`config.mk`:
```
export PLATFORM = ihp-sg13g2
export DESIGN_NAME = breath_mode_ctrl
export DESIGN_NICKNAME = d
export VERILOG_FILES = /design/src/rtl/breath_pkg.sv /design/src/rtl/key_debounce.sv /design/src/rtl/breath_mode_ctrl.sv
export SDC_FILE = /design/constraint.sdc
export NUM_CORES = 1
export LEC_CHECK = 0
export BUFFER_PORTS_ARGS = -buffer_cell sg13g2_buf_2
export CAP_MARGIN = 0
export CORE_MARGIN = 24
export CORE_UTILIZATION = 25
export DETAILED_ROUTE_END_ITERATION = 10
export PLACE_DENSITY_LB_ADDON = 0.3
export SETUP_SLACK_MARGIN = 0.5
export SYNTH_ARGS = -nofsm -noshare
export SYNTH_HDL_FRONTEND = slang
export SYNTH_SLANG_ARGS = --single-unit
```
`constraint.sdc`:
```
create_clock -name clk -period 4.6 [get_ports clk]
set_input_delay 0.23 -clock clk [delete_from_list [all_inputs] [get_ports clk]]
set_output_delay 0.23 -clock clk [all_outputs]
set_load 0.05 [all_outputs]
```
`src/rtl/breath_pkg.sv`:
```
// breath_pkg: shared definitions for the breath-LED mode path.
//   mode_t          - breath pattern select (SLOW/MID/FAST active, AFK1/AFK2 idle)
//   DEF_*           - default timing parameters at 12 MHz
//   cnt_w()         - counter width for a terminal count, never below 1 bit
//   next_active()   - active-mode rotation SLOW->MID->FAST->SLOW
//   is_afk()        - true for either AFK phase
package breath_pkg;

    typedef enum logic [2:0] {
        MODE_SLOW = 3'd0,
        MODE_MID  = 3'd1,
        MODE_FAST = 3'd2,
        MODE_AFK1 = 3'd3,
        MODE_AFK2 = 3'd4
    } mode_t;

    localparam int DEF_DEBOUNCE_CYC   = 240000;     // 20 ms
    localparam int DEF_IDLE_CYC       = 360000000;  // 30 s
    localparam int DEF_AFK_TOGGLE_CYC = 24000000;   // 2 s

    function automatic int cnt_w(input int n);
        return (n > 1) ? $clog2(n) : 1;
    endfunction

    // Anything outside the active set folds back to SLOW so a corrupted
    // mode can never propagate an illegal encoding.
    function automatic mode_t next_active(input mode_t m);
        case (m)
            MODE_SLOW: return MODE_MID;
            MODE_MID:  return MODE_FAST;
            default:   return MODE_SLOW;
        endcase
    endfunction

    function automatic logic is_afk(input mode_t m);
        return (m == MODE_AFK1) || (m == MODE_AFK2);
    endfunction

endpackage

```
`src/rtl/key_debounce.sv`:
```
// key_debounce: two-flop synchroniser, stable-level debounce and press pulse.
//   clk       - system clock
//   rst       - synchronous active-low reset
//   key_n     - raw asynchronous button, low = pressed
//   key_press - one-cycle pulse per accepted press (debounced 1->0 only)
module key_debounce
    import breath_pkg::*;
#(
    parameter int DEBOUNCE_CYC = DEF_DEBOUNCE_CYC
) (
    input  logic clk,
    input  logic rst,
    input  logic key_n,
    output logic key_press
);

    localparam int            CW       = cnt_w(DEBOUNCE_CYC);
    localparam logic [CW-1:0] CNT_LAST = CW'(DEBOUNCE_CYC - 1);

    logic [1:0]    sync_pipe;   // sync_pipe[1] is the synchronised level
    logic          level;       // debounced level
    logic [CW-1:0] cnt;

    always_ff @(posedge clk) begin
        if (!rst) begin
            sync_pipe <= 2'b11;
            level     <= 1'b1;
            cnt       <= '0;
            key_press <= 1'b0;
        end else begin
            sync_pipe <= {sync_pipe[0], key_n};
            key_press <= 1'b0;
            if (sync_pipe[1] == level) begin
                // Any agreement restarts the stability window.
                cnt <= '0;
            end else if (cnt == CNT_LAST) begin
                // Differed for DEBOUNCE_CYC consecutive cycles: accept.
                level     <= sync_pipe[1];
                cnt       <= '0;
                key_press <= ~sync_pipe[1];
            end else begin
                cnt <= cnt + CW'(1);
            end
        end
    end

endmodule

```
`src/rtl/breath_mode_ctrl.sv`:
```
// breath_mode_ctrl: button-driven breath-pattern selector with AFK idle mode.
//   clk      - 12 MHz system clock
//   rst      - synchronous active-low reset
//   key_n    - raw mode button, low = pressed
//   mode     - registered pattern select (SLOW=0, MID=1, FAST=2, AFK1=3, AFK2=4)
//   mode_chg - one-cycle pulse in the cycle mode takes a new value
//   afk      - high while mode is AFK1 or AFK2
//   key_press- one-cycle pulse per accepted press
module breath_mode_ctrl
    import breath_pkg::*;
#(
    parameter int DEBOUNCE_CYC   = DEF_DEBOUNCE_CYC,
    parameter int IDLE_CYC       = DEF_IDLE_CYC,
    parameter int AFK_TOGGLE_CYC = DEF_AFK_TOGGLE_CYC
) (
    input  logic       clk,
    input  logic       rst,
    input  logic       key_n,
    output logic [2:0] mode,
    output logic       mode_chg,
    output logic       afk,
    output logic       key_press
);

    localparam int            IW         = cnt_w(IDLE_CYC);
    localparam int            PW         = cnt_w(AFK_TOGGLE_CYC);
    localparam logic [IW-1:0] IDLE_LAST  = IW'(IDLE_CYC - 1);
    localparam logic [PW-1:0] PHASE_LAST = PW'(AFK_TOGGLE_CYC - 1);

    mode_t         state, state_nx;
    mode_t         saved, saved_nx;     // active mode to restore on AFK exit
    logic [IW-1:0] idle_cnt, idle_nx;
    logic [PW-1:0] phase_cnt, phase_nx;

    key_debounce #(
        .DEBOUNCE_CYC(DEBOUNCE_CYC)
    ) u_key_debounce (
        .clk      (clk),
        .rst      (rst),
        .key_n    (key_n),
        .key_press(key_press)
    );

    assign mode = state;

    always_ff @(posedge clk) begin
        if (!rst) begin
            state     <= MODE_SLOW;
            saved     <= MODE_SLOW;
            idle_cnt  <= '0;
            phase_cnt <= '0;
            mode_chg  <= 1'b0;
            afk       <= 1'b0;
        end else begin
            state     <= state_nx;
            saved     <= saved_nx;
            idle_cnt  <= idle_nx;
            phase_cnt <= phase_nx;
            // Derived from the next state so both flags line up with mode.
            mode_chg  <= (state_nx != state);
            afk       <= is_afk(state_nx);
        end
    end

    always_comb begin
        state_nx = state;
        saved_nx = saved;
        idle_nx  = idle_cnt;
        phase_nx = phase_cnt;
        case (state)
            MODE_AFK1, MODE_AFK2: begin
                idle_nx = '0;
                if (key_press) begin
                    // Exit wins over a coinciding phase toggle.
                    state_nx = saved;
                    phase_nx = '0;
                end else if (phase_cnt == PHASE_LAST) begin
                    state_nx = (state == MODE_AFK1) ? MODE_AFK2 : MODE_AFK1;
                    phase_nx = '0;
                end else begin
                    phase_nx = phase_cnt + PW'(1);
                end
            end
            default: begin
                phase_nx = '0;
                if (key_press) begin
                    // A press on the expiry cycle advances instead of idling.
                    state_nx = next_active(state);
                    idle_nx  = '0;
                end else if (idle_cnt == IDLE_LAST) begin
                    state_nx = MODE_AFK1;
                    saved_nx = state;
                    idle_nx  = '0;
                end else begin
                    idle_nx = idle_cnt + IW'(1);
                end
            end
        endcase
    end

endmodule
```
Word level (Yosys, flattened, before mapping) --
Cells that the tools add are included.
Word-level totals: flip-flop bits (word level) 84, input bits 3
Cells by class: add/sub/neg operators 3, eq/ne operators 10, muxes and demuxes 7, bitwise logic cells 6, reduce and logical (&&, ||, !) cells 9
Operators with widths (count):
- 29-bit by 1-bit adder with 29-bit output (second input constant) | 1
- 29-bit equality test (second input constant) | 1
- 25-bit by 1-bit adder with 25-bit output (second input constant) | 1
- 25-bit equality test (second input constant) | 1
- 18-bit by 1-bit adder with 18-bit output (second input constant) | 1
- 18-bit equality test (second input constant) | 1
- 3-bit 2-to-1 mux | 6
- 3-bit by 2-bit equality test with 1-bit output (second input constant) | 2
- 3-bit equality test (second input constant) | 2
- 1-bit NOT | 6
- 3-bit OR reduction | 2
- 5-bit OR reduction | 1
- 2-bit case mux with 2 select lines | 1
- 4-bit OR reduction | 1
- 3-bit by 1-bit equality test with 1-bit output (second input constant) | 1
- 3-bit zero test | 1
- 3-bit != test | 1
- 3-bit AND reduction | 1
- 2-bit AND reduction | 1
- 2-bit OR reduction | 1
- 1-bit equality test | 1
- 1-bit logical OR | 1

Longest topological paths before layout --
Gate-level depths: netlist of the first run.
depth after elaboration 7, mapped depth 10, mapped depth without buffers 7

By module --
Synthesis of the first run repeated with hierarchy kept, for this count alone.
Second synthesis, totals: cell total of the unflattened synthesis 469, area total of the unflattened synthesis 8023.1 sq um
Modules (own cells, without submodules):
- breath_mode_ctrl | times used 1, cells an instance 360, area each 6007.3 sq um
- key_debounce | times used 1, cells an instance 109, area each 2015.8 sq um

Least setup slack after synthesis of the first run --
OpenSTA, ideal clock, no wires.
path type register to register, from register phase_cnt[1], to register phase_cnt[23], setup time 124 ps, arrival 1355 ps, required time 4476 ps, setup slack 3121 ps, cell stages (with the launch flop) 11, path buffers 3, clock period less this slack 1479 ps, path through dfrbpq_1 > and4_1 > buf_2 > and2_1 > and4_1 > buf_1 > nand4_1 > buf_4 > nor4_1 > xnor2_1 > nor2_1
On the way: cells in the longest elaborated chain, start to end 2, elaborated cells on any way between the ends 3, those cells by class add/sub: 1; eq/ne: 1; reduce/logical: 1
Ends and longest elaborated chain:
- from (decl) | RTL line breath_mode_ctrl.sv:33 | logic [PW-1:0] phase_cnt, phase_nx;
- from (signal assigned) | RTL line breath_mode_ctrl.sv:58 | phase_cnt <= phase_nx;
- parallel branches: the longest is 2 deep, another holds 25-bit by 1-bit adder with 25-bit output
Several ways; the timed one is not identified. A chain may end at the register's enable or synchronous reset.

Worst setup path in the final report of the first run --
from register idle_cnt[22], to register idle_cnt[17]
On the way: cells in the longest elaborated chain, start to end 2
Ends and longest elaborated chain:
- from (decl) | RTL line breath_mode_ctrl.sv:32 | logic [IW-1:0] idle_cnt, idle_nx;
- from (signal assigned) | RTL line breath_mode_ctrl.sv:57 | idle_cnt <= idle_nx;
- 29-bit equality test | RTL line breath_mode_ctrl.sv:90 | end else if (idle_cnt == IDLE_LAST) begin
- 5-bit OR reduction (no line)
Every way passes these cells.

==> results by group, run 1 <==
Timing
  • Slew margin rel.: 87.6%
  • Setup-failing EPs final: 0
  • Slew Limit Fails: 0
  • Fin. Hold Viols: 0
  • FMAX: between 500 and 600 MHz
  • RSZ-0062 raised after global routing: false
  • Tightest Pin Transition: a little over 0.3 ns
  • Max-fanout violation count: 1
  • Setup WS post-layout: between 2 and 3 ns
  • Setup TNS: 0 ns
  • Fin crit share: between 30% and 40%
  • Final Critical Period: around 1.7 ns
  • Worst Clk Skew: roughly 0.0083 ns
  • Final hold slack: roughly 0.091 ns

Power
  • Leakage power: roughly 1400 nW
  • Peak supply drop: 1.80 mV
  • Power, Total: approximately 1.8 mW
  • Cell Pwr Density: about 190 mW/mm²

Placed design
  • # port buffers: 8
  • Detailed Place HPWL: 8360 µm
  • Setup Slack @ Placement: ~2.9 ns
  • Final GP Congestion: around 0.47
  • DP Area: 0.00847 mm²

Synthesis
  • Post-synth top cells: 87 x nor2_1, 84 x dfrbpq_1, 35 x xnor2_1, 35 x xor2_1, 32 x nand2_1
  • Flops & latches, synth: 84
  • Synth Cell Area: roughly 0.0080 mm²
  • Sequential element share of the synthesized area: between 50% and 60%
  • Top cell type's share of synthesized area: between 50% and 60%
  • Distinct cells, synth: 36
  • Syn Inst Count: around 470
  • Syn avg cell area: 17.2 µm²
  • Ys flop type: dfrbpq_1
  • Number of synthesis warnings: 1
  • Area leader, netlist: dfrbpq_1
  • Largest cells by area after synthesis: dfrbpq_1 51%, nor2_1 7.9%, xnor2_1 6.4%
  • Count leader, synth: nor2_1

Worst setup path
  • Critical path class: register to register
  • CP arrival: 1.91 ns
  • Worst endpoint required time: 4.77 ns
  • Worst path max stage delay: 0.30 ns
  • Crit-path slowest cell: nor4_1
  • CP Max Fanout: 7
  • Top cell by count, worst path: buf_1
  • CP cell instances: nand2b_1 -> nor4_1 -> nand4_1 -> nand3_1 -> buf_1 -> buf_1 -> buf_1 -> nor2_1
  • CP startpoint kind: register
  • Crit end category: register

Clocking
  • TritonCTS clock tree: done
  • # resized after CTS: 0
  • CTS buffer count: 17
  • Clock net sink count: 84
  • Cts hold-fix bufs: 0
  • H-tree depth: 4
  • Skew-Pair Late Insertion Delay: ~0.3 ns
  • Maximum clock path buffer count: 2
  • Root Driver: buf_8
  • Clock transition at path regs: about 0.03 ns
  • Setup Buffers After CTS: 0

Worst hold path
  • Hold Crit Class: primary input to register

Global route
  • Total grt overflow: 0
  • Grt peak-use layer: Metal2
  • Pin count of the biggest net entering global routing: 17
  • First-pass GRT wire length: between 15000 and 20000 µm
  • GRT Metal4 Usage: 0.0596%
  • Vias in the first global route: ~3300
  • GR Layer Usage Metal2: 7.73%
  • Total track usage: approximately 3.2%
  • Initial antenna violation count: 0
  • Metal3 GRT Util: 5.12%

Floorplan
  • Die width: approximately 230 µm
  • I/O Pins: 9
  • Initial Util: about 26%
  • Rows: between 40 and 50
  • Tapcell count: 0
  • Die height: 227 µm
  • Die ar.: 0.0515 mm²
  • CORE AREA: roughly 0.031 mm²

Routing
  • ANT nets after route: 0
  • DR WL/cell: slightly below 20 µm
  • Drt first pass iters: 4
  • DRC: 0
  • Iter 0 DRT Violations: around 120
  • Vias per Instance: 5.41
  • Detailed Route WL: between 10000 and 15000 µm
  • Total number of vias: ~3100

Final layout
  • Fraction of layout cells with a size suffix above 1: approximately 6.5%
  • Inserted Diodes: 0
  • Final Instance Area: between 0.009 and 0.01 mm²
  • Layout area overhead: 16.1%
  • NumNets Final: ~560

Status
  • Status: finished, violations left
  • Failing checks: fanout limit

Run
  • Max_cap viols: 0
## logic make-up (layout without fill, tap and decap cells)
family,after synthesis,count (layout),synth area share (%)
flops,84,84,51.5
mux,4,4,0.908
simple gates,241,241,27.0
other cells,1,84,0.0908
buf+inv,40,62,4.63
xor+xnor,70,70,12.7
compound gates,26,26,3.20
## through the flow
step	instances	util (%)
floorplan	549	-
global placement	542	27.3
detailed placement	542	27.3
CTS	571	29.9
global route	571	29.9
finish	571	29.9
## routing by layer
metal   wire (µm)  vias to the layer above
Metal3       5000                       10
Metal2       6130                     1360
Metal5          0                        -
Metal1          -                     1720
Metal4         73                        0
## power by group
group / total (mW) / internal [mW] / switching (mW)
combinational: 0.0163 / 0.00311 / 0.0132
clock: 0.768 / 0.528 / 0.239
sequential: 0.992 / 0.989 / 0.00216
## worst max-delay path, delay by kind of cell (launching register included)
kind          cells  cell delay (ns)
buf+inv           3             0.47
flops             1             0.23
simple gates      5             0.91
## layout by cell type (no fill, tap or decap)
cell / n
nor4_1: 7
or2_2: 2
and3_1: 2
nor2_1: 87
o21ai_1: 9
buf_2: 8
buf_8: 1
nor4_2: 2
a21oi_2: 1
a21oi_1: 13
nand2_2: 1
buf_1: 15
mux2_1: 4
nand2_1: 32
or3_2: 1
xnor2_1: 35
and2_1: 13
nand3b_1: 2
tiehi: 84
a21o_1: 1
inv_1: 20
nor3_1: 10
and4_1: 12
or3_1: 2
or2_1: 4
nor3_2: 2
a221oi_1: 2
nand3_1: 20
nor2b_2: 1
nand2b_1: 13
buf_16: 16
dfrbpq_1: 84
nor2b_1: 9
xor2_1: 35
inv_2: 2
nand4_1: 19
## cell type report
type	instances	area [µm²]
Clock buffer	17	749
Clock inverter	12	65.3
Fill cell	2091	21800
Inverter	10	58.1
Multi-Input combinational cell	341	3500
Sequential cell	84	4120
Tie cell	84	610
Timing Repair Buffer	23	181
## registers in the layout (all words and copies together) (netlist names)
register / count
phase_cnt: 25
afk: 1
u_key_debounce.level: 1
mode: 3
mode_chg: 1
idle_cnt: 29
u_key_debounce.cnt: 18
u_key_debounce.key_press: 1
saved: 3
u_key_debounce.sync_pipe: 2
## final timing paths
kind | start | to | slack (ns) | cells past startpoint
worst max-delay path | idle_cnt[22]$_SDFF_PP0_ | idle_cnt[17]$_SDFF_PP0_ | 2.87 | 8
worst min register to register | u_key_debounce.sync_pipe[0]$_SDFF_PN1_ | u_key_debounce.sync_pipe[1]$_SDFF_PN1_ | 0.27 | 1
worst min-delay path | key_n | u_key_debounce.sync_pipe[0]$_SDFF_PN1_ | 0.09 | 2
worst max register to register | idle_cnt[22]$_SDFF_PP0_ | idle_cnt[17]$_SDFF_PP0_ | 2.87 | 8
Note: power is estimated with default switching activity, not from simulation.
==> run 2: changes to the inputs <==
==> constraint.sdc (replaced) <==
create_clock -name clk -period 1.55 [get_ports clk]
set_input_delay 0.0775 -clock clk [delete_from_list [all_inputs] [get_ports clk]]
set_output_delay 0.0775 -clock clk [all_outputs]
set_load 0.05 [all_outputs]
==> results by group, run 2 (synthesis results as in run 1) <==
Power
  • Clock share of power: 43.0% (was 43.3%)
  • Net switching power: 773 µW (was 255 µW)
  • Sequential Power Share: 55.1% (was 55.8%)
  • Sw frac: 14.5% (was 14.3%)
  • Peak supply drop: 9.60 mV (was 1.80 mV)
  • Combinational power share: 1.9% (was 0.9%)
  • Cell Pwr Density: 492 mW/mm² (was 191 mW/mm²)
  • Leakage power: 1320 nW (was 1390 nW)
  • Int Pwr: 4.57 mW (was 1.52 mW)

Clocking
  • H-tree depth: 4 (unchanged)
  • Clock transition at path regs: 0.03 ns (about the same)
  • Maximum clock path buffer count: 2 (unchanged)
  • Skew-Pair Late Insertion Delay: 0.29 ns (was 0.30 ns)
  • TritonCTS clock tree: done (unchanged)
  • Clock net sink count: 84 (unchanged)
  • CTS buffer count: 17 (unchanged)
  • Root Driver: buf_8 (unchanged)

Worst setup path
  • Crit end category: register (unchanged)
  • CP startpoint kind: register (unchanged)
  • Crit-path slowest cell: dfrbpq_1 (was nor4_1)
  • Critical path class: register to register (unchanged)
  • Worst endpoint required time: 1.72 ns (was 4.77 ns)
  • Worst path max stage delay: 0.20 ns (was 0.30 ns)
  • Top cell family by delay on the critical path: simple AND/OR/NAND/NOR gates (unchanged)
  • CP Max Fanout: 3 (was 7)
  • CP cell instances: nand2b_1 -> nor4_2 -> buf_1 -> nand4_1 -> buf_2 -> buf_2 -> and3_1 -> a21o_1 -> or3_1 -> a21oi_2 (was nand2b_1 -> nor4_1 -> nand4_1 -> nand3_1 -> buf_1 -> buf_1 -> buf_1 -> nor2_1)
  • CP arrival: 1.61 ns (was 1.91 ns)
  • R2r setup slk: 0.12 ns (was 2.87 ns)
  • Top cell by count, worst path: buf_2 (was buf_1)
  • Crit path buffers/inverters: 3 (unchanged)

Floorplan
  • Initial Util: 25.8% (unchanged)
  • CORE AREA: 0.0310 mm² (unchanged)
  • Die height: 227 µm (unchanged)
  • Rows: 46 (unchanged)
  • Die width: 227 µm (unchanged)
  • Tapcell count: 0 (unchanged)
  • I/O Pins: 9 (unchanged)
  • Die ar.: 0.0515 mm² (unchanged)

Routing
  • Total number of vias: 3441 (was 3090)
  • DR WL/cell: 19.3 µm (was 19.6 µm)
  • Iter 0 DRT Violations: 166 (was 119)
  • ANT nets after route: 0 (unchanged)
  • DRC: 0 (unchanged)
  • Vias per Instance: 5.21 (was 5.41)
  • Drt first pass iters: 4 (unchanged)
  • Detailed Route WL: 12800 µm (was 11200 µm)

Timing
  • Max-fanout violation count: 1 (unchanged)
  • Fin. Hold Viols: 0 (unchanged)
  • Setup-failing EPs final: 0 (unchanged)
  • Final hold slack: 0.269 ns (was 0.0909 ns)
  • Slew margin rel.: 85.7% (was 87.6%)
  • Fin crit share: 92.3% (was 37.7%)
  • RSZ-0062 raised after global routing: true (was false)
  • Final Critical Period: 1.43 ns (was 1.73 ns)
  • FMAX: 699 MHz (was 577 MHz)
  • Tightest Pin Transition: 0.357 ns (was 0.312 ns)
  • Setup TNS: 0 ns (unchanged)
  • Slew Limit Fails: 0 (unchanged)
  • Worst Clk Skew: 0.00373 ns (was 0.00832 ns)

Global route
  • Pin count of the biggest net entering global routing: 17 (unchanged)
  • First-pass GRT wire length: 20900 µm (was 19200 µm)
  • Initial antenna violation count: 0 (unchanged)
  • Total grt overflow: 0 (unchanged)
  • Total track usage: 3.44% (was 3.16%)
  • Vias in the first global route: 3443 (was 3293)

Run
  • Max_cap viols: 0 (unchanged)

Final layout
  • Top flop regs: idle_cnt: 29 flops, phase_cnt: 25 flops, u_key_debounce.cnt: 18 flops (unchanged)
  • Most frequent cells in the layout: 84 x tiehi, 65 x buf_1, 60 x nor2_2, 58 x dfrbpq_1 (was 87 x nor2_1, 84 x dfrbpq_1, 84 x tiehi, 35 x xor2_1, 35 x xnor2_1)
  • Largest register FFs: 29 (unchanged)
  • Fraction of layout cells with a size suffix above 1: 28.5% (was 6.48%)
  • Reg with most FFs: idle_cnt (unchanged)
  • Layout area overhead: 35.9% (was 16.1%)
  • Commonest non-fill, non-tap cell in the layout: tiehi (was nor2_1)
  • Fillers: 1991 (was 2091)
  • Final Instance Area: 0.0109 mm² (was 0.00928 mm²)
  • NumNets Final: 651 (was 564)
  • Inserted Diodes: 0 (unchanged)

Placed design
  • Final GP Congestion: 0.468 (unchanged)
  • # port buffers: 8 (unchanged)
  • DP Area: 0.00900 mm² (was 0.00847 mm²)
  • Detailed Place HPWL: 8790 µm (was 8360 µm)

Worst hold path
  • Hold Crit Class: register to register (was primary input to register)

Status
  • Failing checks: fanout limit (unchanged)
  • Status: finished, violations left (unchanged)
[run 2: changes by cell type in the layout (fill, tap and decap cells not counted), sizes merged]
cell,before,now
buf,40,127
dlygate4sd3,0,2
[run 2: timing repair]
action                                  in CTS  in global routing
setup buffers                               49                 12
hold buffers                                 2                  0
pin swaps                                   44                 32
endpoints found under the setup margin      77                 80
gates resized for setup                     62                 23
endpoints found under the hold margin        3                  0
[run 2: final timing paths]
kind | start | end | depth (start not counted)
worst max register to register | idle_cnt[15]$_SDFF_PP0_ | afk$_SDFF_PN0_ | 10
worst min-delay path | u_key_debounce.sync_pipe[0]$_SDFF_PN1_ | u_key_debounce.sync_pipe[1]$_SDFF_PN1_ | 1
worst max-delay path | idle_cnt[15]$_SDFF_PP0_ | afk$_SDFF_PN0_ | 10
worst min register to register | u_key_debounce.sync_pipe[0]$_SDFF_PN1_ | u_key_debounce.sync_pipe[1]$_SDFF_PN1_ | 1
[run 2: final cells by class]
class / count / area (µm²) / share of cell area [%]
flip-flops and latches: 84 / 4160 / 38.3
inverters: 10 / 59.9 / 0.551
clock inverters: 12 / 65.3 / 0.601
clock buffers: 19 / 764 / 7.03
repair buffers: 110 / 1330 / 12.2
tie cells: 84 / 610 / 5.61
multi-input cells: 341 / 3880 / 35.7
[run 2: power groups by stage]
| stage | Sequential, mW | Clock (mW) | Combinational, mW |
|---|---|---|---|
| after floorplan | 2.97 | 0 | 0.0637 |
| after global placement | 2.97 | 0 | 0.0647 |
| final | 2.94 | 2.30 | 0.103 |
| after global routing | 2.94 | 2.45 | 0.114 |
| after CTS | 2.94 | 2.35 | 0.0909 |
| after detailed placement | 2.97 | 0 | 0.0652 |
[run 2: layer usage]
metal | up-vias | wire [µm] | track usage [%]
Metal5 | - | 0 | 0
Metal2 | 1493 | 7530 | 9.06
Metal3 | 46 | 5070 | 5.13
Metal4 | 0 | 163 | 0
Metal1 | 1902 | - | -
[run 2: stage by stage]
step           std cells  utilization [%]  total power [mW]  worst slack [ns]
3_5_place_dp         566             29.0              3.04            0.0342
4_1_cts              648             34.3              5.39             0.100
3_3_place_gp         566             29.0              3.04            0.0858
2_1_floorplan        549                -              3.03             0.148
5_1_grt              660             35.0              5.51            0.0196
6_report             660             35.0              5.34             0.119
==> run 3: changes to the inputs <==
--- a/config.mk
+++ b/config.mk
@@ -12,6 +12,7 @@
 export DETAILED_ROUTE_END_ITERATION = 10
 export PLACE_DENSITY_LB_ADDON = 0.3
 export SETUP_SLACK_MARGIN = 0.5
+export SKIP_CTS_REPAIR_TIMING = 1
 export SYNTH_ARGS = -nofsm -noshare
 export SYNTH_HDL_FRONTEND = slang
 export SYNTH_SLANG_ARGS = --single-unit
==> constraint.sdc (replaced) <==
create_clock -name clk -period 1.55 [get_ports clk]
set_input_delay 0.0775 -clock clk [delete_from_list [all_inputs] [get_ports clk]]
set_output_delay 0.0775 -clock clk [all_outputs]
set_load 0.02 [all_outputs]
==> results by group, run 3 (synthesis results as in run 1) <==
Worst setup path
  • Worst path max stage delay: 0.19 ns (was 0.20 ns)
  • CP arrival: 1.67 ns (was 1.61 ns)
  • Crit end category: register (unchanged)
  • CP Max Fanout: 4 (was 3)
  • Critical path class: register to register (unchanged)
  • CP startpoint kind: register (unchanged)
  • CP cell instances: nand4_1 -> buf_2 -> buf_8 -> nor3_2 -> nand2_2 -> buf_2 -> nor3_2 -> nand4_1 -> xor2_1 -> nor2_1 (was nand2b_1 -> nor4_2 -> buf_1 -> nand4_1 -> buf_2 -> buf_2 -> and3_1 -> a21o_1 -> or3_1 -> a21oi_2)
  • Crit-path slowest cell: dfrbpq_2 (was dfrbpq_1)
  • Worst endpoint required time: 1.72 ns (about the same)

Routing
  • Total number of vias: 3329 (was 3441)
  • Metal4 routed WL: 87 µm (was 163 µm)
  • Vias per Instance: 5.07 (was 5.21)
  • Detailed Route WL: 12500 µm (was 12800 µm)
  • DR WL/cell: 19.0 µm (was 19.3 µm)
  • Wl on Metal2: 7110 µm (was 7530 µm)
  • ANT nets after route: 0 (unchanged)
  • DRC: 0 (unchanged)
  • Metal3 wire len: 5250 µm (was 5070 µm)
  • Iter 0 DRT Violations: 127 (was 166)
  • Drt first pass iters: 4 (unchanged)

Clocking
  • Maximum clock path buffer count: 2 (unchanged)
  • Clock net sink count: 84 (unchanged)
  • TritonCTS clock tree: done (unchanged)
  • Skew-Pair Late Insertion Delay: 0.29 ns (about the same)
  • Root Driver: buf_8 (unchanged)
  • CTS buffer count: 17 (unchanged)
  • Clock transition at path regs: 0.03 ns (about the same)
  • H-tree depth: 4 (unchanged)

Timing
  • Worst Clk Skew: 0.00424 ns (was 0.00373 ns)
  • Max-fanout violation count: 1 (unchanged)
  • Setup WS post-layout: 0.0589 ns (was 0.119 ns)
  • Fin crit share: 96.2% (was 92.3%)
  • Tightest Pin Transition: 0.333 ns (was 0.357 ns)
  • FMAX: 671 MHz (was 699 MHz)
  • Final Critical Period: 1.49 ns (was 1.43 ns)
  • Slew Limit Fails: 0 (unchanged)
  • Slew margin rel.: 86.7% (was 85.7%)
  • RSZ-0062 raised after global routing: true (unchanged)
  • Fin. Hold Viols: 0 (unchanged)
  • Setup-failing EPs final: 0 (unchanged)
  • Final hold slack: 0.0103 ns (was 0.269 ns)

Final layout
  • Inserted Diodes: 0 (unchanged)
  • Largest register FFs: 29 (unchanged)
  • Top flop regs: idle_cnt: 29 flops, phase_cnt: 25 flops, u_key_debounce.cnt: 18 flops (unchanged)
  • Reg with most FFs: idle_cnt (unchanged)
  • Layout area overhead: 34.1% (was 35.9%)
  • Most frequent cells in the layout: 84 x tiehi, 62 x buf_1, 60 x dfrbpq_1, 58 x nor2_2 (was 84 x tiehi, 65 x buf_1, 60 x nor2_2, 58 x dfrbpq_1)
  • Register area: 0.00416 mm² (about the same)
  • Final Instance Area: 0.0107 mm² (was 0.0109 mm²)
  • Fraction of layout cells with a size suffix above 1: 28.7% (was 28.5%)
  • Fillers: 2010 (was 1991)
  • NumNets Final: 646 (was 651)
  • Commonest non-fill, non-tap cell in the layout: tiehi (unchanged)
  • Multi-input logic area: 0.00388 mm² (about the same)

Placed design
  • # port buffers: 8 (unchanged)
  • Setup Slack @ Placement: -0.000959 ns (was 0.0342 ns)
  • Detailed Place HPWL: 8780 µm (was 8790 µm)
  • DP Area: 0.00895 mm² (was 0.00900 mm²)
  • Final GP Congestion: 0.467 (was 0.468)

Floorplan
  • Tapcell count: 0 (unchanged)
  • I/O Pins: 9 (unchanged)
  • CORE AREA: 0.0310 mm² (unchanged)
  • Die width: 227 µm (unchanged)
  • Die ar.: 0.0515 mm² (unchanged)
  • Die height: 227 µm (unchanged)
  • Initial Util: 25.8% (unchanged)
  • Rows: 46 (unchanged)

Status
  • Status: finished, violations left (unchanged)
  • Failing checks: fanout limit (unchanged)

Worst hold path
  • Hold Crit Class: primary input to register (was register to register)

Global route
  • First-pass GRT wire length: 19400 µm (was 20900 µm)
  • Vias in the first global route: 3320 (was 3443)
  • Initial antenna violation count: 0 (unchanged)
  • Total track usage: 3.19% (was 3.44%)
  • Total grt overflow: 0 (unchanged)
  • Pin count of the biggest net entering global routing: 17 (unchanged)

Power
  • Int Pwr: 4.57 mW (about the same)
  • Cell Pwr Density: 497 mW/mm² (was 492 mW/mm²)
  • Clock share of power: 43.0% (about the same)
  • Leakage power: 1320 nW (about the same)
  • Power, Total: 5.33 mW (was 5.34 mW)
  • Sw frac: 14.2% (was 14.5%)
  • Sequential Power Share: 55.3% (was 55.1%)
  • Net switching power: 759 µW (was 773 µW)
  • Peak supply drop: 10.6 mV (was 9.60 mV)
  • Combinational power share: 1.7% (was 1.9%)

Run
  • Max_cap viols: 0 (unchanged)
## run 3: cell count changes in the layout (fill, tap and decap cells not counted), moves of 3 or more
| cell | delta |
|---|---|
| buf_1 | -3 |
| buf_16 | -4 |
| nand2_2 | +3 |
| buf_8 | +3 |
| nand2_1 | -3 |
## run 3: worst paths after layout
kind,start,endpoint,slack [ns],cells past startpoint
max,idle_cnt[3]$_SDFF_PP0_,idle_cnt[24]$_SDFF_PP0_,0.06,10
min,rst,u_key_debounce.sync_pipe[0]$_SDFF_PN1_,0.01,2
max reg2reg,idle_cnt[3]$_SDFF_PP0_,idle_cnt[24]$_SDFF_PP0_,0.06,10
min reg2reg,u_key_debounce.sync_pipe[0]$_SDFF_PN1_,u_key_debounce.sync_pipe[1]$_SDFF_PN1_,0.27,1
## run 3: worst max-delay path: cells and delay by family (launching register included)
family / cells / cell delay [ns]
simple gates: 6 / 0.74
buf+inv: 3 / 0.31
flops: 1 / 0.19
xor+xnor: 1 / 0.13
## run 3: layout make-up
cell class | instances | share of cell area, %
clock buffer | 20 | 7.19
clock inverter | 12 | 0.609
inverter | 10 | 0.558
multi-input combinational | 341 | 36.2
sequential | 84 | 38.8
tie | 84 | 5.68
timing repair buffer | 105 | 11.0
## run 3: power by group through the flow
stage / registers [mW] / clock network, mW / logic [mW]
after detailed placement: 2.97 / 0 / 0.0643
final: 2.95 / 2.29 / 0.0917
after floorplan: 2.97 / 0 / 0.0637
after CTS: 2.94 / 2.34 / 0.0644
after global routing: 2.94 / 2.45 / 0.102
after global placement: 2.97 / 0 / 0.0638
## run 3: through the flow
stage	instances	util [%]	TNS, ns
floorplan	549	-	0
global placement	568	28.8	0
detailed placement	568	28.8	-0.000959
CTS	600	31.5	0
global route	656	34.5	-0.115
finish	656	34.5	0
## run 3: routing by layer
layer | vias up | share of wire (%) | track usage (%)
Metal1 | 1893 | - | -
Metal2 | 1403 | 57 | 7.71
Metal3 | 33 | 42 | 5.31
Metal4 | 0 | 0.70 | 0
Metal5 | - | 0 | 0
